Note: the PDK is modified. The flow below ran on IHP SG13G2 with a modified .lib file, in which the cells' delays, pin capacitances and power were randomly rescaled. The results are therefore not those of the original IHP SG13G2. The other PDK files (.lef, .gds, wire RC) are unchanged.

File: src/rtl/bus_pkg.sv
// Shared definitions for the 32-source datapath bus: widths, implemented-source
// mask, select-encoder state encoding and named source indices.
package bus_pkg;

    localparam int unsigned NUM_SRC = 32;
    localparam int unsigned SEL_W   = 5;

    // Bits 0-23 and 25 are wired to real bus drivers.
    localparam logic [NUM_SRC-1:0] DEFAULT_VALID_MASK = 32'h02FF_FFFF;

    typedef enum logic [1:0] {
        IDLE,
        DRIVE,
        LOCKED
    } bus_state_t;

    localparam logic [SEL_W-1:0] SRC_R0     = 5'd0;
    localparam logic [SEL_W-1:0] SRC_R1     = 5'd1;
    localparam logic [SEL_W-1:0] SRC_R2     = 5'd2;
    localparam logic [SEL_W-1:0] SRC_R3     = 5'd3;
    localparam logic [SEL_W-1:0] SRC_R4     = 5'd4;
    localparam logic [SEL_W-1:0] SRC_R5     = 5'd5;
    localparam logic [SEL_W-1:0] SRC_R6     = 5'd6;
    localparam logic [SEL_W-1:0] SRC_R7     = 5'd7;
    localparam logic [SEL_W-1:0] SRC_R8     = 5'd8;
    localparam logic [SEL_W-1:0] SRC_R9     = 5'd9;
    localparam logic [SEL_W-1:0] SRC_R10    = 5'd10;
    localparam logic [SEL_W-1:0] SRC_R11    = 5'd11;
    localparam logic [SEL_W-1:0] SRC_R12    = 5'd12;
    localparam logic [SEL_W-1:0] SRC_R13    = 5'd13;
    localparam logic [SEL_W-1:0] SRC_R14    = 5'd14;
    localparam logic [SEL_W-1:0] SRC_R15    = 5'd15;
    localparam logic [SEL_W-1:0] SRC_HI     = 5'd16;
    localparam logic [SEL_W-1:0] SRC_LO     = 5'd17;
    localparam logic [SEL_W-1:0] SRC_ZHI    = 5'd18;
    localparam logic [SEL_W-1:0] SRC_ZLO    = 5'd19;
    localparam logic [SEL_W-1:0] SRC_PC     = 5'd20;
    localparam logic [SEL_W-1:0] SRC_MDR    = 5'd21;
    localparam logic [SEL_W-1:0] SRC_INPORT = 5'd22;
    localparam logic [SEL_W-1:0] SRC_IR     = 5'd23;
    localparam logic [SEL_W-1:0] SRC_IMM    = 5'd25;

endpackage

File: src/rtl/priority_encoder_32.sv
// Combinational fixed-priority encoder: lowest set bit wins, plus any/multi flags.
module priority_encoder_32
    import bus_pkg::*;
(
    input  logic [NUM_SRC-1:0] eff,
    output logic [SEL_W-1:0]   index,
    output logic               any,
    output logic               multi
);

    logic found;

    always_comb begin
        index = '0;
        found = 1'b0;
        for (int unsigned i = 0; i < NUM_SRC; i++) begin
            if (eff[i] && !found) begin
                index = SEL_W'(i);
                found = 1'b1;
            end
        end
    end

    assign any = |eff;
    // Clearing the lowest set bit leaves something only if two or more were set.
    assign multi = |(eff & (eff - NUM_SRC'(1)));

endmodule

File: src/rtl/bus_select_encoder.sv
// Registers the priority-encoded bus select from one-hot drive requests, with
// hold-based locking, conflict reporting and unimplemented-source detection.
module bus_select_encoder
    import bus_pkg::*;
#(
    parameter logic [NUM_SRC-1:0] VALID_MASK = DEFAULT_VALID_MASK,
    parameter int unsigned        CNT_W      = 8
) (
    input  logic               clk,
    input  logic               clear,
    input  logic [NUM_SRC-1:0] out_en,
    input  logic               hold,
    input  logic               conflict_ack,
    output logic [SEL_W-1:0]   select,
    output logic               select_valid,
    output logic [NUM_SRC-1:0] grant,
    output logic               conflict,
    output logic               conflict_sticky,
    output logic               bad_req,
    output logic [CNT_W-1:0]   conflict_count
);

    bus_state_t         state;
    logic [NUM_SRC-1:0] eff;
    logic [SEL_W-1:0]   win_index;
    logic               win_any;
    logic               win_multi;
    logic               arbitrate;
    logic               conflict_ev;

    assign eff = out_en & VALID_MASK;

    priority_encoder_32 u_penc (
        .eff   (eff),
        .index (win_index),
        .any   (win_any),
        .multi (win_multi)
    );

    // IDLE ignores hold; DRIVE and LOCKED arbitrate only once hold is low.
    always_comb begin
        arbitrate   = (state == IDLE) || !hold;
        conflict_ev = arbitrate && win_multi;
    end

    always_ff @(posedge clk) begin
        if (clear) begin
            state           <= IDLE;
            select          <= '0;
            select_valid    <= 1'b0;
            grant           <= '0;
            conflict        <= 1'b0;
            conflict_sticky <= 1'b0;
            bad_req         <= 1'b0;
            conflict_count  <= '0;
        end else begin
            bad_req  <= |(out_en & ~VALID_MASK);
            conflict <= conflict_ev;

            if (conflict_ev)
                conflict_sticky <= 1'b1;
            else if (conflict_ack)
                conflict_sticky <= 1'b0;

            if (conflict_ev && (conflict_count != '1))
                conflict_count <= conflict_count + CNT_W'(1);

            if (!arbitrate) begin
                state <= LOCKED;
            end else if (win_any) begin
                state        <= DRIVE;
                select       <= win_index;
                select_valid <= 1'b1;
                grant        <= NUM_SRC'(1) << win_index;
            end else begin
                state        <= IDLE;
                select_valid <= 1'b0;
                grant        <= '0;
            end
        end
    end

endmodule

File: config.mk
export PLATFORM = ihp-sg13g2
export DESIGN_NAME = bus_select_encoder
export DESIGN_NICKNAME = d
export VERILOG_FILES = /design/src/rtl/bus_pkg.sv /design/src/rtl/priority_encoder_32.sv /design/src/rtl/bus_select_encoder.sv
export SDC_FILE = /design/constraint.sdc
export NUM_CORES = 1
export LEC_CHECK = 0
export BUFFER_PORTS_ARGS = -buffer_cell sg13g2_buf_4
export CORE_MARGIN = 30
export CORE_UTILIZATION = 50
export DETAILED_ROUTE_END_ITERATION = 10
export GPL_TIMING_DRIVEN = 0
export HOLD_SLACK_MARGIN = 0.05
export LIB_FILES = /design/modified/sg13g2_stdcell_typ_1p20V_25C.lib
export PLACE_DENSITY = 0.77
export SYNTH_ARGS = -nofsm -noshare
export SYNTH_HDL_FRONTEND = slang
export SYNTH_SLANG_ARGS = --single-unit
File: constraint.sdc
create_clock -name clk -period 2.16 [get_ports clk]
set_clock_uncertainty 0.05 [all_clocks]
set_input_delay 0.216 -clock clk [delete_from_list [all_inputs] [get_ports clk]]
set_output_delay 0.216 -clock clk [all_outputs]
set_load 0.01 [all_outputs]
File: ihp-sg13g2_excerpts/config.mk
# Excerpt of ihp-sg13g2/config.mk
# A value set with ?= is a default, which the design's own settings replace.
export DONT_USE_CELLS += \
sg13g2_lgcp_1 \
sg13g2_sighold \
sg13g2_slgcp_1 \
sg13g2_dfrbp_2
export IO_PLACER_V ?= Metal2
export IO_PLACER_H ?= Metal3
export CORE_MARGIN ?= 17.5
export PLACE_DENSITY ?= 0.65
export MIN_ROUTING_LAYER    ?= Metal2
export MAX_ROUTING_LAYER    ?= Metal5
File: ihp-sg13g2_excerpts/tech.lef
# Excerpt of ihp-sg13g2/lef/sg13g2_tech.lef
LAYER Metal2
  TYPE ROUTING ;
  DIRECTION VERTICAL ;
  PITCH 0.48 ;
  WIDTH 0.20 ;
END Metal2
LAYER Metal3
  TYPE ROUTING ;
  DIRECTION HORIZONTAL ;
  PITCH 0.42 ;
  WIDTH 0.20 ;
END Metal3
LAYER Metal4
  TYPE ROUTING ;
  DIRECTION VERTICAL ;
  PITCH 0.48 ;
  WIDTH 0.20 ;
END Metal4
LAYER Metal5
  TYPE ROUTING ;
  DIRECTION HORIZONTAL ;
  PITCH 0.42 ;
  WIDTH 0.20 ;
END Metal5
# Excerpt of ihp-sg13g2/lef/sg13g2_stdcell.lef
SITE CoreSite
  CLASS CORE ;
  SIZE 0.48 BY 3.78 ;
END CoreSite
File: ihp-sg13g2_excerpts/setRC.tcl
# Excerpt of ihp-sg13g2/setRC.tcl
# kohm/um and pF/um, for estimates until the routed wires are extracted.
set_layer_rc -layer Metal2 -resistance 2.53519E-03 -capacitance 1.69121E-04
set_layer_rc -layer Metal3 -resistance 1.54329E-03 -capacitance 1.82832E-04
set_layer_rc -layer Metal4 -resistance 6.31424E-04 -capacitance 1.66454E-04
set_layer_rc -layer Metal5 -resistance 6.84051E-04 -capacitance 8.57431E-05
set_wire_rc -signal -resistance 2.07259E-03 -capacitance 1.73072E-04
set_wire_rc -clock -resistance 2.48603E-03 -capacitance 1.44812E-04
File: ihp-sg13g2_excerpts/modified/cells.lib
/* Modified .lib (not the original IHP SG13G2 values) */
/* An excerpt, not the whole library; the values are the modified ones that the flow read. Cells:
   for some kinds of gate, the type with the most total area after synthesis of the first run. It
   also covers part of the worst setup path after layout of the first run. Delay tables are given
   for some arcs of that path, cut to the rows and columns near its slews and loads. Of an arc's
   conditions, only those that set its delay on the path are kept. The other tables are samples, cut
   to their first index points. Other cells, attributes and tables are omitted. */
/* /design/modified/sg13g2_stdcell_typ_1p20V_25C.lib (modified) */
library (sg13g2_stdcell_typ_1p20V_25C) {
  delay_model : table_lookup;
  capacitive_load_unit (1,pf);
  leakage_power_unit : "1pW";
  time_unit : "1ns";
  voltage_unit : "1V";
  nom_voltage : 1.2;
  power_lut_template (POWER_7x7ds1) {
    variable_1 : input_transition_time;
    variable_2 : total_output_net_capacitance;
  }
  lu_table_template (TIMING_DELAY_7x7ds1) {
    variable_1 : input_net_transition;
    variable_2 : total_output_net_capacitance;
  }
  power_lut_template (passive_POWER_7x1ds1) {
    variable_1 : input_transition_time;
  }
  cell (sg13g2_a21oi_1) {
    area : 9.072;
    cell_leakage_power : 97.3055;
    pin (Y) {
      direction : "output";
      function : "!((A1*A2)+B1)";
      internal_power () {
        related_pin : "B1";
        rise_power (POWER_7x7ds1) {
          index_1 ("0.0186, 0.0966");
          index_2 ("0.001, 0.0234");
          values ( \
            "0.00125672, 0.00150747", \
            "0.00122341, 0.00136801" \
          );
        }
      }
    }
    pin (A1) {
      direction : "input";
      capacitance : 0.00277281;
    }
    pin (A2) {
      direction : "input";
      capacitance : 0.00280553;
    }
    pin (B1) {
      direction : "input";
      capacitance : 0.00264803;
    }
  }
  cell (sg13g2_a221oi_1) {
    area : 14.5152;
    pin (Y) {
      direction : "output";
      function : "!((A1*A2)+(B1*B2)+C1)";
      timing () {
        related_pin : "A2";
        timing_sense : negative_unate;
        timing_type : combinational;
        when : "(A1 * B1 * !B2 * !C1)";
        cell_rise (TIMING_DELAY_7x7ds1) {
          index_1 ("0.0186, 0.0966");
          index_2 ("0.001, 0.0234");
          values ( \
            "0.153021, 0.41058", \
            "0.192066, 0.451246" \
          );
        }
      }
    }
    pin (A1) {
      direction : "input";
      capacitance : 0.00272923;
    }
    pin (A2) {
      direction : "input";
      capacitance : 0.00276227;
    }
    pin (B1) {
      direction : "input";
      capacitance : 0.00269057;
    }
    pin (B2) {
      direction : "input";
      capacitance : 0.00277894;
    }
    pin (C1) {
      direction : "input";
      capacitance : 0.00262743;
    }
  }
  cell (sg13g2_and2_1) {
    area : 9.072;
    cell_leakage_power : 137.61;
    pin (X) {
      direction : "output";
      function : "(A*B)";
    }
    pin (A) {
      direction : "input";
      capacitance : 0.00205947;
    }
    pin (B) {
      direction : "input";
      capacitance : 0.00205426;
    }
  }
  cell (sg13g2_and4_1) {
    area : 14.5152;
    pin (X) {
      direction : "output";
      function : "(A*B*C*D)";
      timing () {
        related_pin : "B";
        timing_sense : positive_unate;
        timing_type : combinational;
        cell_fall (TIMING_DELAY_7x7ds1) {
          index_1 ("0.174, 0.3294, 0.6408");
          index_2 ("0.001, 0.0234, 0.039");
          values ( \
            "0.147226, 0.214876, 0.254312", \
            "0.187524, 0.259657, 0.299276", \
            "0.241361, 0.321985, 0.362771" \
          );
        }
      }
    }
    pin (A) {
      direction : "input";
      capacitance : 0.00191951;
    }
    pin (B) {
      direction : "input";
      capacitance : 0.00202159;
    }
    pin (C) {
      direction : "input";
      capacitance : 0.00201786;
    }
    pin (D) {
      direction : "input";
      capacitance : 0.00202431;
    }
  }
  cell (sg13g2_buf_1) {
    area : 7.2576;
    cell_leakage_power : 120.246;
    pin (X) {
      direction : "output";
      function : "A";
    }
    pin (A) {
      direction : "input";
      capacitance : 0.00151647;
    }
  }
  cell (sg13g2_buf_4) {
    area : 14.5152;
    pin (X) {
      direction : "output";
      function : "A";
      timing () {
        related_pin : "A";
        timing_sense : positive_unate;
        timing_type : combinational;
        cell_fall (TIMING_DELAY_7x7ds1) {
          index_1 ("0.0186, 0.0966, 0.174");
          index_2 ("0.001, 0.0936");
          values ( \
            "0.081178, 0.16464", \
            "0.129799, 0.214572", \
            "0.161883, 0.249367" \
          );
        }
      }
    }
    pin (A) {
      direction : "input";
      capacitance : 0.00248044;
    }
  }
  cell (sg13g2_dfrbpq_1) {
    area : 48.9888;
    cell_leakage_power : 408.413;
    pin (Q) {
      direction : "output";
      function : "IQ";
      timing () {
        related_pin : "CLK";
        timing_sense : non_unate;
        timing_type : rising_edge;
        cell_rise (TIMING_DELAY_7x7ds1) {
          index_1 ("0.0186, 0.0966");
          index_2 ("0.001, 0.0234, 0.039");
          values ( \
            "0.129739, 0.183891, 0.219844", \
            "0.160923, 0.215553, 0.251601" \
          );
        }
      }
    }
    pin (CLK) {
      direction : "input";
      capacitance : 0.00240962;
      internal_power () {
        rise_power (passive_POWER_7x1ds1) {
          index_1 ("0.0186, 0.0966");
          values ( \
            "0.00651761, 0.00628969" \
          );
        }
      }
    }
    pin (D) {
      direction : "input";
      capacitance : 0.00123507;
    }
    pin (RESET_B) {
      direction : "input";
      capacitance : 0.00442539;
    }
    ff (IQ,IQN) {
      clear : "RESET_B'";
      clocked_on : "CLK";
      next_state : "D";
    }
  }
  cell (sg13g2_inv_1) {
    area : 5.4432;
    cell_leakage_power : 64.8933;
    pin (Y) {
      direction : "output";
      function : "!(A)";
      timing () {
        related_pin : "A";
        timing_sense : negative_unate;
        timing_type : combinational;
        cell_rise (TIMING_DELAY_7x7ds1) {
          index_1 ("0.0186, 0.0966");
          index_2 ("0.001, 0.0234");
          values ( \
            "0.0183026, 0.0755582", \
            "0.0354517, 0.113367" \
          );
        }
      }
    }
    pin (A) {
      direction : "input";
      capacitance : 0.00237998;
    }
  }
  cell (sg13g2_mux2_1) {
    area : 18.144;
    cell_leakage_power : 182.291;
    pin (X) {
      direction : "output";
      function : "(!S*A0)+(S*A1)";
      timing () {
        related_pin : "S";
        timing_sense : negative_unate;
        timing_type : combinational;
        when : "(A0 * !A1)";
        cell_rise (TIMING_DELAY_7x7ds1) {
          index_1 ("0.0186, 0.0966");
          index_2 ("0.001, 0.0234");
          values ( \
            "0.167565, 0.267966", \
            "0.215851, 0.316403" \
          );
        }
      }
    }
    pin (A0) {
      direction : "input";
      capacitance : 0.00239127;
    }
    pin (A1) {
      direction : "input";
      capacitance : 0.00248076;
    }
    pin (S) {
      direction : "input";
      capacitance : 0.00434327;
    }
  }
  cell (sg13g2_nand2_1) {
    area : 7.2576;
    cell_leakage_power : 70.6837;
    pin (Y) {
      direction : "output";
      function : "!(A*B)";
      internal_power () {
        related_pin : "B";
        rise_power (POWER_7x7ds1) {
          index_1 ("0.0186, 0.0966");
          index_2 ("0.001, 0.0234");
          values ( \
            "0.00115089, 0.00123794", \
            "0.00106088, 0.00115762" \
          );
        }
      }
    }
    pin (A) {
      direction : "input";
      capacitance : 0.00282821;
    }
    pin (B) {
      direction : "input";
      capacitance : 0.00291856;
    }
  }
  cell (sg13g2_nand3_1) {
    area : 9.072;
    pin (Y) {
      direction : "output";
      function : "!(A*B*C)";
      timing () {
        related_pin : "B";
        timing_sense : negative_unate;
        timing_type : combinational;
        cell_fall (TIMING_DELAY_7x7ds1) {
          index_1 ("0.174, 0.3294, 0.6408");
          index_2 ("0.0234, 0.039");
          values ( \
            "0.356455, 0.489598", \
            "0.431938, 0.575418", \
            "0.553965, 0.720447" \
          );
        }
      }
    }
    pin (A) {
      direction : "input";
      capacitance : 0.00282217;
    }
    pin (B) {
      direction : "input";
      capacitance : 0.0029493;
    }
    pin (C) {
      direction : "input";
      capacitance : 0.00291959;
    }
  }
  cell (sg13g2_nor2_1) {
    area : 7.2576;
    cell_leakage_power : 69.6557;
    pin (Y) {
      direction : "output";
      function : "!(A+B)";
      timing () {
        related_pin : "A";
        timing_sense : negative_unate;
        timing_type : combinational;
        cell_rise (TIMING_DELAY_7x7ds1) {
          index_1 ("0.0186, 0.0966, 0.174");
          index_2 ("0.0234, 0.039, 0.0648");
          values ( \
            "0.224792, 0.341505, 0.534143", \
            "0.265252, 0.382357, 0.575775", \
            "0.300555, 0.419154, 0.612698" \
          );
        }
      }
    }
    pin (A) {
      direction : "input";
      capacitance : 0.00288865;
    }
    pin (B) {
      direction : "input";
      capacitance : 0.00277311;
    }
  }
  cell (sg13g2_nor2b_2) {
    area : 12.7008;
    pin (Y) {
      direction : "output";
      function : "!(A+!B_N)";
      timing () {
        related_pin : "B_N";
        timing_sense : positive_unate;
        timing_type : combinational;
        cell_rise (TIMING_DELAY_7x7ds1) {
          index_1 ("0.0966, 0.174, 0.3294");
          index_2 ("0.001, 0.0468, 0.078");
          values ( \
            "0.151559, 0.327765, 0.444873", \
            "0.184379, 0.361616, 0.478678", \
            "0.232565, 0.41188, 0.528992" \
          );
        }
      }
    }
    pin (A) {
      direction : "input";
      capacitance : 0.00538807;
    }
    pin (B_N) {
      direction : "input";
      capacitance : 0.00254645;
    }
  }
  cell (sg13g2_o21ai_1) {
    area : 9.072;
    cell_leakage_power : 127.906;
    pin (Y) {
      direction : "output";
      function : "!((A1+A2)*B1)";
      timing () {
        related_pin : "A1";
        timing_sense : negative_unate;
        timing_type : combinational;
        cell_rise (TIMING_DELAY_7x7ds1) {
          index_1 ("0.0186, 0.0966, 0.174");
          index_2 ("0.001, 0.0234, 0.039");
          values ( \
            "0.0848887, 0.284006, 0.42035", \
            "0.121092, 0.325161, 0.461863", \
            "0.144633, 0.360382, 0.497585" \
          );
        }
      }
    }
    pin (A1) {
      direction : "input";
      capacitance : 0.00222522;
    }
    pin (A2) {
      direction : "input";
      capacitance : 0.0022048;
    }
    pin (B1) {
      direction : "input";
      capacitance : 0.00211836;
    }
  }
  cell (sg13g2_or3_1) {
    area : 12.7008;
    cell_leakage_power : 68.2769;
    pin (X) {
      direction : "output";
      function : "(A+B+C)";
      timing () {
        related_pin : "A";
        timing_sense : positive_unate;
        timing_type : combinational;
        cell_rise (TIMING_DELAY_7x7ds1) {
          index_1 ("0.0186, 0.0966, 0.174");
          index_2 ("0.001, 0.0234, 0.039");
          values ( \
            "0.0703665, 0.144095, 0.191739", \
            "0.114932, 0.18909, 0.23669", \
            "0.145231, 0.220579, 0.268138" \
          );
        }
      }
    }
    pin (A) {
      direction : "input";
      capacitance : 0.00243858;
    }
    pin (B) {
      direction : "input";
      capacitance : 0.00237597;
    }
    pin (C) {
      direction : "input";
      capacitance : 0.0022589;
    }
  }
  cell (sg13g2_tiehi) {
    area : 7.2576;
    cell_leakage_power : 67.3567;
    pin (L_HI) {
      direction : "output";
      function : "1";
    }
  }
}
# results with the modified .lib
## Yosys cells after proc, flatten, opt, wreduce, memory -nomap -nowiden

Cells that the tools add are included.

- Flip-flop bits (word level): 51
- Output and inout bits: 49
- Word-level logic and storage cells: 128

- Add/sub/neg operators: 2
- Equal/unequal tests: 1
- Shifts and indexed selects: 1
- Muxes and demuxes: 54
- Bitwise logic cells: 2
- Reduce and logical (&&, ||, !) cells: 59

Operator list:

| kind | count |
|---|---|
| $mux 5 | 9 |
| $and 26x32->32 | 1 |
| $mux 32 | 1 |
| $mux 4 | 8 |
| $reduce_or 32->1 | 1 |
| $shl 1x5->32 const A | 1 |
| $mux 1 | 29 |
| $sub 26x1->27 const B | 1 |
| $logic_and 1x1->1 | 26 |
| $logic_not 1->1 | 25 |
| $reduce_or 25->1 | 1 |
| $mux 3 | 4 |
| $add 8x1->8 const B | 1 |
| $ne 8x8->1 const B | 1 |
| $reduce_or 7->1 | 1 |
| $mux 2 | 3 |
| $logic_not 2->1 | 1 |
| $reduce_and 2->1 | 1 |
| $reduce_bool 2->1 | 1 |
| $reduce_or 2->1 | 1 |
| $logic_or 1x1->1 | 1 |
| $not 1->1 | 1 |

## Depth between registers and ports, before layout

Gate-level depths: netlist of the first run.

- Depth after elaboration: 75
- Mapped depth: 10

## Modules after synthesis

Synthesis of the first run repeated with hierarchy kept, for this count alone.

- Cell total of the unflattened synthesis: 361
- Area, all modules: 5321.4 um^2

By module, submodules not included:

| module | times used | cells an instance | area an instance (um^2) |
|---|---|---|---|
| bus_select_encoder | 1 | 212 | 3948.1 |
| priority_encoder_32 | 1 | 149 | 1373.3 |

## Worst setup path after synthesis of the first run

Ideal clock, no wire load.

- Path kind: in2reg
- Start: input port out_en[14]
- End: register conflict_count[4]
- Data arrival time: 1735 ps
- Data required time: 2009 ps
- Setup slack: 274 ps
- Cell stages on the path: 9
- Buffers on the path: 2
- Path through: buf_2 > or4_1 > buf_4 > nor4_1 > a22oi_1 > a221oi_1 > nand3_1 > and4_1 > mux2_1

- Cells in the longest elaborated chain, start to end: 5

Ends and longest elaborated chain:

| what | line | text |
|---|---|---|
| start, declared | bus_select_encoder.sv:11 | `input logic [NUM_SRC-1:0] out_en,` |
| $sub 26x1->27 | priority_encoder_32.sv:26 | `assign multi = \|(eff & (eff - NUM_SRC'(1)));` |
| $and 26x32->32 * | priority_encoder_32.sv:26 |  |
| $reduce_or 32->1 * | priority_encoder_32.sv:26 |  |
| $logic_and 1x1->1 * | bus_select_encoder.sv:43 | `conflict_ev = arbitrate && win_multi;` |
| $logic_and 1x1->1 * | bus_select_encoder.sv:65 | `if (conflict_ev && (conflict_count != '1))` |
| end signal, assigned | bus_select_encoder.sv:66 | `conflict_count <= conflict_count + CNT_W'(1);` |
| end, declared | bus_select_encoder.sv:20 | `output logic [CNT_W-1:0] conflict_count` |

Every way passes the cells marked *; elsewhere a longest branch is shown, timed or not.
A chain may end at the register's enable or synchronous reset.

## Final worst setup path of the first run

- Start: input port out_en[10]
- End: register conflict_count[4]

Same word-level chain as after synthesis.

## Cells and area after synthesis of the first run, for the excerpt's cell types

Instances and area:

| cell type | count | total area (um^2) |
|---|---|---|
| dfrbpq_1 | 44 | 2155.5 |
| a21oi_1 | 40 | 362.9 |
| nand2_1 | 37 | 268.5 |
| nand3_1 | 22 | 199.6 |
| nor2_1 | 24 | 174.2 |
| buf_1 | 22 | 159.7 |
| o21ai_1 | 16 | 145.2 |
| a221oi_1 | 8 | 116.1 |
| buf_4 | 7 | 101.6 |
| and2_1 | 8 | 72.6 |
| mux2_1 | 4 | 72.6 |
| inv_1 | 13 | 70.8 |
| or3_1 | 3 | 38.1 |
| and4_1 | 2 | 29.0 |
| nor2b_2 | 1 | 12.7 |
| tiehi | 1 | 7.3 |
| types not in the excerpt (20) | 84 | 923.5 |
| all cells | 336 | 4909.7 |

## Slew, load and delay along the final worst setup path of the first run

Loads are pin plus wire capacitance. Wire resistance can move a delay away from a plain table lookup.

- Path kind: in2reg
- Arrival at the input port: 0.2160 ns

Arcs:

| cell type | pins | edges | input wire delay (ns) | input slew (ns) | fanout | load (pF) | cell delay (ns) | output arrival (ns) |
|---|---|---|---|---|---|---|---|---|
| buf_4 | A to X | fall to fall | 0.0001 | 0.0002 | 6 | 0.0219 | 0.0884 | 0.3045 |
| nor2_1 | A to Y | fall to rise | 0.0001 | 0.0389 | 7 | 0.0270 | 0.2622 | 0.5668 |
| nor2b_2 | B_N to Y | rise to rise | 0.0004 | 0.3030 | 6 | 0.0330 | 0.3493 | 0.9164 |
| nand2_2 | A to Y | rise to fall | 0.0005 | 0.1972 | 2 | 0.0065 | 0.1135 | 1.0305 |
| a221oi_1 | A2 to Y | fall to rise | 0.0000 | 0.0830 | 2 | 0.0110 | 0.3010 | 1.3315 |
| nand3_1 | B to Y | rise to fall | 0.0002 | 0.2576 | 5 | 0.0293 | 0.4494 | 1.7810 |
| and4_1 | B to X | fall to fall | 0.0005 | 0.3965 | 1 | 0.0050 | 0.2123 | 1.9939 |
| mux2_1 | S to X | fall to rise | 0.0000 | 0.0435 | 1 | 0.0031 | 0.1925 | 2.1864 |

- Data arrival time: 2.1864 ns
- Data required time: 2.3105 ns
- Setup slack: 0.1241 ns

# results with the modified .lib
==> impl_metrics.json, run 1 <==
{
  "p_comb_share_pct": 13.6,
  "finalHoldViolations": 0,
  "swShare_pct": 24.95,
  "first_global_vias": 2833,
  "synth_top_area_share_pct": 43.90,
  "synth-xor-area-share_pct": 0,
  "fp.dieH_microns": 159.1,
  "core_area_sq_um": 9671,
  "avgSynthCellArea_sq_um": 14.61,
  "hold_class": "in2reg",
  "ys_dominant_reg_cell": "dfrbpq_1",
  "path_max_fanout": 7,
  "drv_cap": 0,
  "rsz0062_at_grt": "false",
  "status": "finished, final reports clean",
  "clk_latency_ns": 0.30,
  "drt_iter0_markers": 189,
  "max_freq_mhz": 491.2,
  "synth_mux_area_share_pct": 1.478,
  "layout_setup_ws_ns": 0.1241,
  "cts_tree": "done",
  "p_per_area_nw_per_um2": 170.4,
  "seqPwrFrac_pct": 60.1,
  "drv_fanout": 0,
  "fin_setup_tns_ns": 0,
  "fp-row-count": 26,
  "antenna_found_initial": 0,
  "wire_per_inst_microns": 26.55,
  "synth_area_sq_um": 4910,
  "crit_family": "simple AND/OR/NAND/NOR gates",
  "detail-route-antenna-nets": 0,
  "setup_viol": 0,
  "final_cells": 476,
  "worstPathArrival_ns": 2.19,
  "relSlewSlack_pct": 84.19,
  "route.metal4.wl_microns": 470,
  "yosysUniqueCellTypes": 36,
  "clkSinkCount": 44,
  "route.metal3.wl_mm": 5.624,
  "cp-end-kind": "register",
  "path_cells": "buf_4 -> nor2_1 -> nor2b_2 -> nand2_2 -> a221oi_1 -> nand3_1 -> and4_1 -> mux2_1",
  "worst_slew_pin_slew_ns": 0.3965,
  "synth_common_cells": "dfrbpq_1 (44), a21oi_1 (40), nand2_1 (37), nor2_1 (24)",
  "yosysMostFrequentCell": "dfrbpq_1",
  "cp.required_ns": 2.31,
  "p_leak_nw": 249.7,
  "dp_slack_ns": -0.1183,
  "yosysSeqAreaShare_pct": 43.90,
  "synth_comb_area_leader": "simple AND/OR/NAND/NOR gates",
  "ys_ff_latch": 44,
  "wl_metal2_mm": 6.492,
  "crit_type": "in2reg",
  "drive_gt1_share_pct": 21.22,
  "place.gp.congestion": 0.5511,
  "internal-power_uw": 831.9,
  "initial_core_util_pct": 50.77,
  "io_pins": 85,
  "finalCriticalPeriod_ns": 2.036,
  "min_period_over_period_pct": 94.25,
  "grt_max_degree": 9,
  "grt_pass1_wl_mm": 19.19,
  "cts_root_buffer": "buf_4",
  "crit_buf_inv": 1,
  "syn_inst": 336,
  "nets": 510,
  "irDropWorstVdd_mv": 2.501,
  "synthSimpleGateAreaFrac_pct": 32.37,
  "grt_remaining_overflow": 0,
  "firstDrtPassIters": 4,
  "drc": 0,
  "clkTransAtPathRegs_ns": 0.06,
  "taps": 0,
  "grt_util_all_layers_pct": 6.763,
  "die_area_sq_um": 25310,
  "synth-warning-count": 1,
  "via_count": 2759,
  "cts_inserted_buffers": 9,
  "via_per_inst": 5.796,
  "dp_cells": 463,
  "cts_setup_buffers": 0,
  "p_total_mw": 1.109,
  "cts_resized": 0,
  "critPathMaxStageDelay_ns": 0.45,
  "yosysTopAreaCell": "dfrbpq_1",
  "p_sw_uw": 276.6,
  "die_w_microns": 159.1,
  "cts_max_path_buffers": 2,
  "area_growth_pct": 32.52,
  "cp_slowest_cell": "nand3_1",
  "power_frac_clock_pct": 26.3,
  "io_buffers": 67,
  "drv_slew": 0,
  "routed_wirelength_mm": 12.64,
  "htree_levels": 3,
  "synthTopCellsByArea": "dfrbpq_1 (44%), a21oi_1 (7.4%), nand2_1 (5.5%), nand3_1 (4.1%), nor2_1 (3.5%)",
  "start_kind": "input pin",
  "hold_buffers": 0,
  "hpwl_mm": 10.54,
  "synth-compound-area-share_pct": 13.67,
  "n_antenna_cell": 0
}
==> final timing paths <==
path	slack (ns)	to	start	depth (start not counted)
worst max-delay path	0.12	conflict_count[4]	out_en[10]	8
worst min-delay path	0.12	grant[9]	out_en[9]	3
worst max register to register	0.48	grant[10]	state[1]	8
worst min register to register	0.23	select[1]	select[1]	2
==> power by group through the flow <==
stage          logic, mW  clock network, mW  registers, mW
6_report           0.150              0.292          0.667
2_1_floorplan     0.0737                  0          0.680
3_3_place_gp       0.140                  0          0.676
3_5_place_dp       0.147                  0          0.677
4_1_cts            0.148              0.305          0.666
5_1_grt            0.170              0.333          0.667
==> final cells by class <==
cell class	count	area, sq um
buffer	34	335.7
inverter	13	70.76
timing repair buffer	78	1052
sequential	44	2156
tie	51	370.1
clock buffer	13	188.7
multi-input combinational	243	2333
fill	514	3164
==> per-stage QoR <==
stage | cell area (sq um) | util, % | hold slack (ns)
floorplan | 5265 | - | 0.2219
global placement | 6238 | 64.50 | 0.2176
detailed placement | 6318 | 65.33 | 0.2170
CTS | 6506 | 67.28 | 0.1049
global route | 6506 | 67.28 | 0.09141
finish | 6506 | 67.28 | 0.1220
==> worst reg2reg max path, stage delays in order, from the launching register on <==
cell and delay, ns:
dfrbpq_1 0.16, nor2_1 0.04, nor2b_1 0.17, buf_1 0.19
buf_1 0.25, buf_1 0.20, buf_1 0.24, nand2_1 0.13
a21oi_1 0.12
==> kinds of logic after synthesis <==
group	after synthesis
AOI/OAI and AO/OA	68
buffers and inverters	47
DFF	44
muxes	4
other	2
and+or+nand+nor	171
==> registers in the layout, indices dropped and copies added (netlist names) <==
register	count
bad_req	1
conflict	1
select_valid	1
grant	25
conflict_count	8
select	5
state	2
conflict_sticky	1
==> cell usage in the layout (no fill, tap or decap), drive strengths merged, types with 4 or more instances in the layout <==
master / synthesis / layout
or2: 4 / 4
nor2b: 13 / 13
a221oi: 8 / 8
tielo: 1 / 7
nor3: 16 / 16
inv: 13 / 13
tiehi: 1 / 44
nand3: 22 / 22
a21oi: 40 / 40
and2: 8 / 8
nor2: 25 / 25
o21ai: 16 / 16
dfrbpq: 44 / 44
buf: 34 / 125
nor4: 16 / 16
nand2b: 7 / 7
nand4: 9 / 9
nand2: 38 / 38
and3: 4 / 4
mux2: 4 / 4
==> layer usage <==
layer | global-route usage, % | share of wire, %
Metal2 | 17.12 | 51
Metal3 | 10.65 | 45
Metal4 | 0 | 3.7
Metal5 | 0 | 0.39
Power figures use the tool's default switching activity.
==> run 2: changes to the inputs <==
- PLACE_DENSITY: 0.77 -> 0.76
- SYNTH_HIERARCHICAL: not set -> 1
# results with the modified .lib
==> run 2 against run 1 <==
Effect of this change: the run now ends with negative setup slack unresolved; count of clock-buffer cells in the layout grew 1; fmax decreased by 12%; worst setup slack lost 0.27 ns; global-route usage decreased by 0.21 points; combinational power about the same; die area rose by 5.2%; sequential share of layout area shrank 0.76 points; via count up 9.0%; critical endpoint is now conflict_count[3]; highest routed layer is now Metal4.
==> impl_metrics.json, run 2 <==
{
  "cts_root_buffer": "buf_4",
  "n_antenna_cell": 0,
  "fin_setup_tns_ns": -0.6201,
  "htree_levels": 3,
  "grt_pass1_wl_mm": 19.69,
  "clk_latency_ns": 0.29,
  "grt_util_all_layers_pct": 6.553,
  "clkSinkCount": 51,
  "io_buffers": 80,
  "taps": 0,
  "cts_max_path_buffers": 2,
  "yosysSeqAreaShare_pct": 46.95,
  "post-route-cell-area_sq_um": 7718,
  "yosysUniqueCellTypes": 32,
  "hold_buffers": 0,
  "largestRegisters": "grant: 32 flops, conflict_count: 8 flops, select: 5 flops",
  "start_kind": "input pin",
  "cp-end-kind": "register",
  "irDropWorstVdd_mv": 2.149,
  "min_period_over_period_pct": 106.5,
  "synth-warning-count": 4,
  "cts_inserted_buffers": 9,
  "status": "complete, but fails checks",
  "ys_dominant_reg_cell": "dfrbpq_1",
  "synth_area_sq_um": 5322,
  "worst_slew_pin_slew_ns": 0.3529,
  "io_pins": 85,
  "hpwl_mm": 10.42,
  "max_freq_mhz": 434.5,
  "layout_setup_ws_ns": -0.1414,
  "final_cell_mix": "buf_4 (92), o21ai_1 (56), nand2_1 (54)",
  "finalCriticalPeriod_ns": 2.301,
  "p_per_area_nw_per_um2": 160.4,
  "final_common_cell": "buf_4",
  "drc": 0,
  "fp.dieH_microns": 163.2,
  "cp.required_ns": 2.31,
  "setup_viol": 8,
  "place.gp.congestion": 0.5030,
  "yosysMostFrequentCell": "nand2_1",
  "p_leak_nw": 234.2,
  "crit_type": "in2reg",
  "violations": "negative setup slack",
  "drive_gt1_share_pct": 22.11,
  "drt_iter0_markers": 255,
  "synth_top_area_share_pct": 46.95,
  "fp-row-count": 27,
  "drv_fanout": 0,
  "synth_common_cells": "nand2_1 (60), o21ai_1 (56), dfrbpq_1 (51), nor2_1 (31), a21oi_1 (24)",
  "syn_inst": 361,
  "area_growth_pct": 45.04,
  "cts_tree": "done",
  "first_global_vias": 3001,
  "wire_per_inst_microns": 22.56,
  "finalHoldViolations": 0,
  "routed_wirelength_mm": 12.86,
  "largest_reg_flops": 32,
  "clkTransAtPathRegs_ns": 0.06,
  "avgSynthCellArea_sq_um": 14.74,
  "drv_slew": 0,
  "firstDrtPassIters": 4,
  "detail-route-antenna-nets": 0,
  "grt_max_degree": 9,
  "worstPathArrival_ns": 2.46,
  "hold_class": "in2reg",
  "die_w_microns": 163.2,
  "initial_core_util_pct": 50.76,
  "placed_area_sq_um": 7134,
  "via_count": 3006,
  "grt_remaining_overflow": 0,
  "ys_ff_latch": 51,
  "relSlewSlack_pct": 85.92,
  "synthTopCellsByArea": "dfrbpq_1 (47%), o21ai_1 (9.5%), nand2_1 (8.2%), nor2_1 (4.2%), a21oi_1 (4.1%)",
  "die_area_sq_um": 26620,
  "core_area_sq_um": 10480,
  "rsz0062_at_grt": "true",
  "yosysTopAreaCell": "dfrbpq_1",
  "via_per_inst": 5.274,
  "regMostFlops": "grant",
  "path_max_fanout": 6,
  "drv_cap": 0,
  "nets": 603,
  "antenna_found_initial": 0
}
==> run 2: changes by cell type after synthesis, moves of 8 or more <==
cell     previous run  this run
buf_1              22         9
nor4_1             13         5
o21ai_1            16        56
a21oi_1            40        24
nand2_1            37        60
==> run 2: final timing paths <==
path	start	to	slack, ns	cells after the start
max	out_en[2]	conflict_count[3]	-0.14	16
min	out_en[24]	bad_req	0.13	3
max reg2reg	state[0]	conflict_count[7]	0.58	7
min reg2reg	grant[12]	grant[12]	0.22	2
==> run 2: timing repair <==
action / CTS / global route
setup endpoints to repair: 48 / 42
gates resized for setup: 7 / 17
pin swaps: 10 / 16
gates cloned: 0 / 0
setup buffers: 13 / 14
==> run 2: layout make-up <==
type	instances	area, sq um
sequential	51	2498
tie	83	602.4
timing repair buffer	114	1515
inverter	17	94.35
buffer	13	168.7
fill	513	2765
multi-input combinational	278	2636
clock buffer	14	203.2
==> run 2: cell families after synthesis <==
group / after synthesis / synth area share [%]
DFF: 51 / 46.95
AOI/OAI and AO/OA: 93 / 16.74
buffers and inverters: 30 / 4.705
xor gates and xnor gates: 1 / 0.2728
muxes: 3 / 1.023
other: 2 / 0.2728
and+or+nand+nor: 181 / 30.04
==> run 2: power breakdown <==
group          total, mW  internal, mW  switching (mW)
clock              0.317         0.132           0.185
sequential         0.769         0.761         0.00814
combinational      0.152        0.0568          0.0951
==> run 2: routing by layer <==
| metal | vias up | GRT usage [%] | routed length [microns] |
|---|---|---|---|
| Metal2 | 1311 | 17.20 | 7313 |
| Metal1 | 1635 | - | - |
| Metal3 | 60 | 9.845 | 5281 |
| Metal5 | - | 0 | 0 |
| Metal4 | 0 | 0 | 267 |
==> run 2: stage by stage <==
step | utilization, % | setup slack, ns | hold WS, ns | instances | power, mW
floorplan | - | -0.2300 | 0.2193 | 442 | 0.8544
global placement | 67.57 | -0.8240 | 0.2042 | 522 | 0.9180
detailed placement | 68.05 | -1.047 | 0.2090 | 529 | 0.9219
CTS | 71.37 | 0.01582 | 0.1143 | 556 | 1.241
global route | 73.62 | -0.2368 | 0.1138 | 570 | 1.303
finish | 73.62 | -0.1414 | 0.1310 | 570 | 1.238
==> run 2: worst max-delay path: stages <==
cell     delay (ns)
buf_16         0.07
nor4_2         0.22
nand3_1        0.15
buf_2          0.15
buf_8          0.11
buf_16         0.09
buf_1          0.09
o21ai_1        0.12
o21ai_1        0.11
nor4_2         0.24
nand4_1        0.19
buf_2          0.18
buf_1          0.10
nand3_1        0.06
mux2_1         0.25
and2_1         0.09
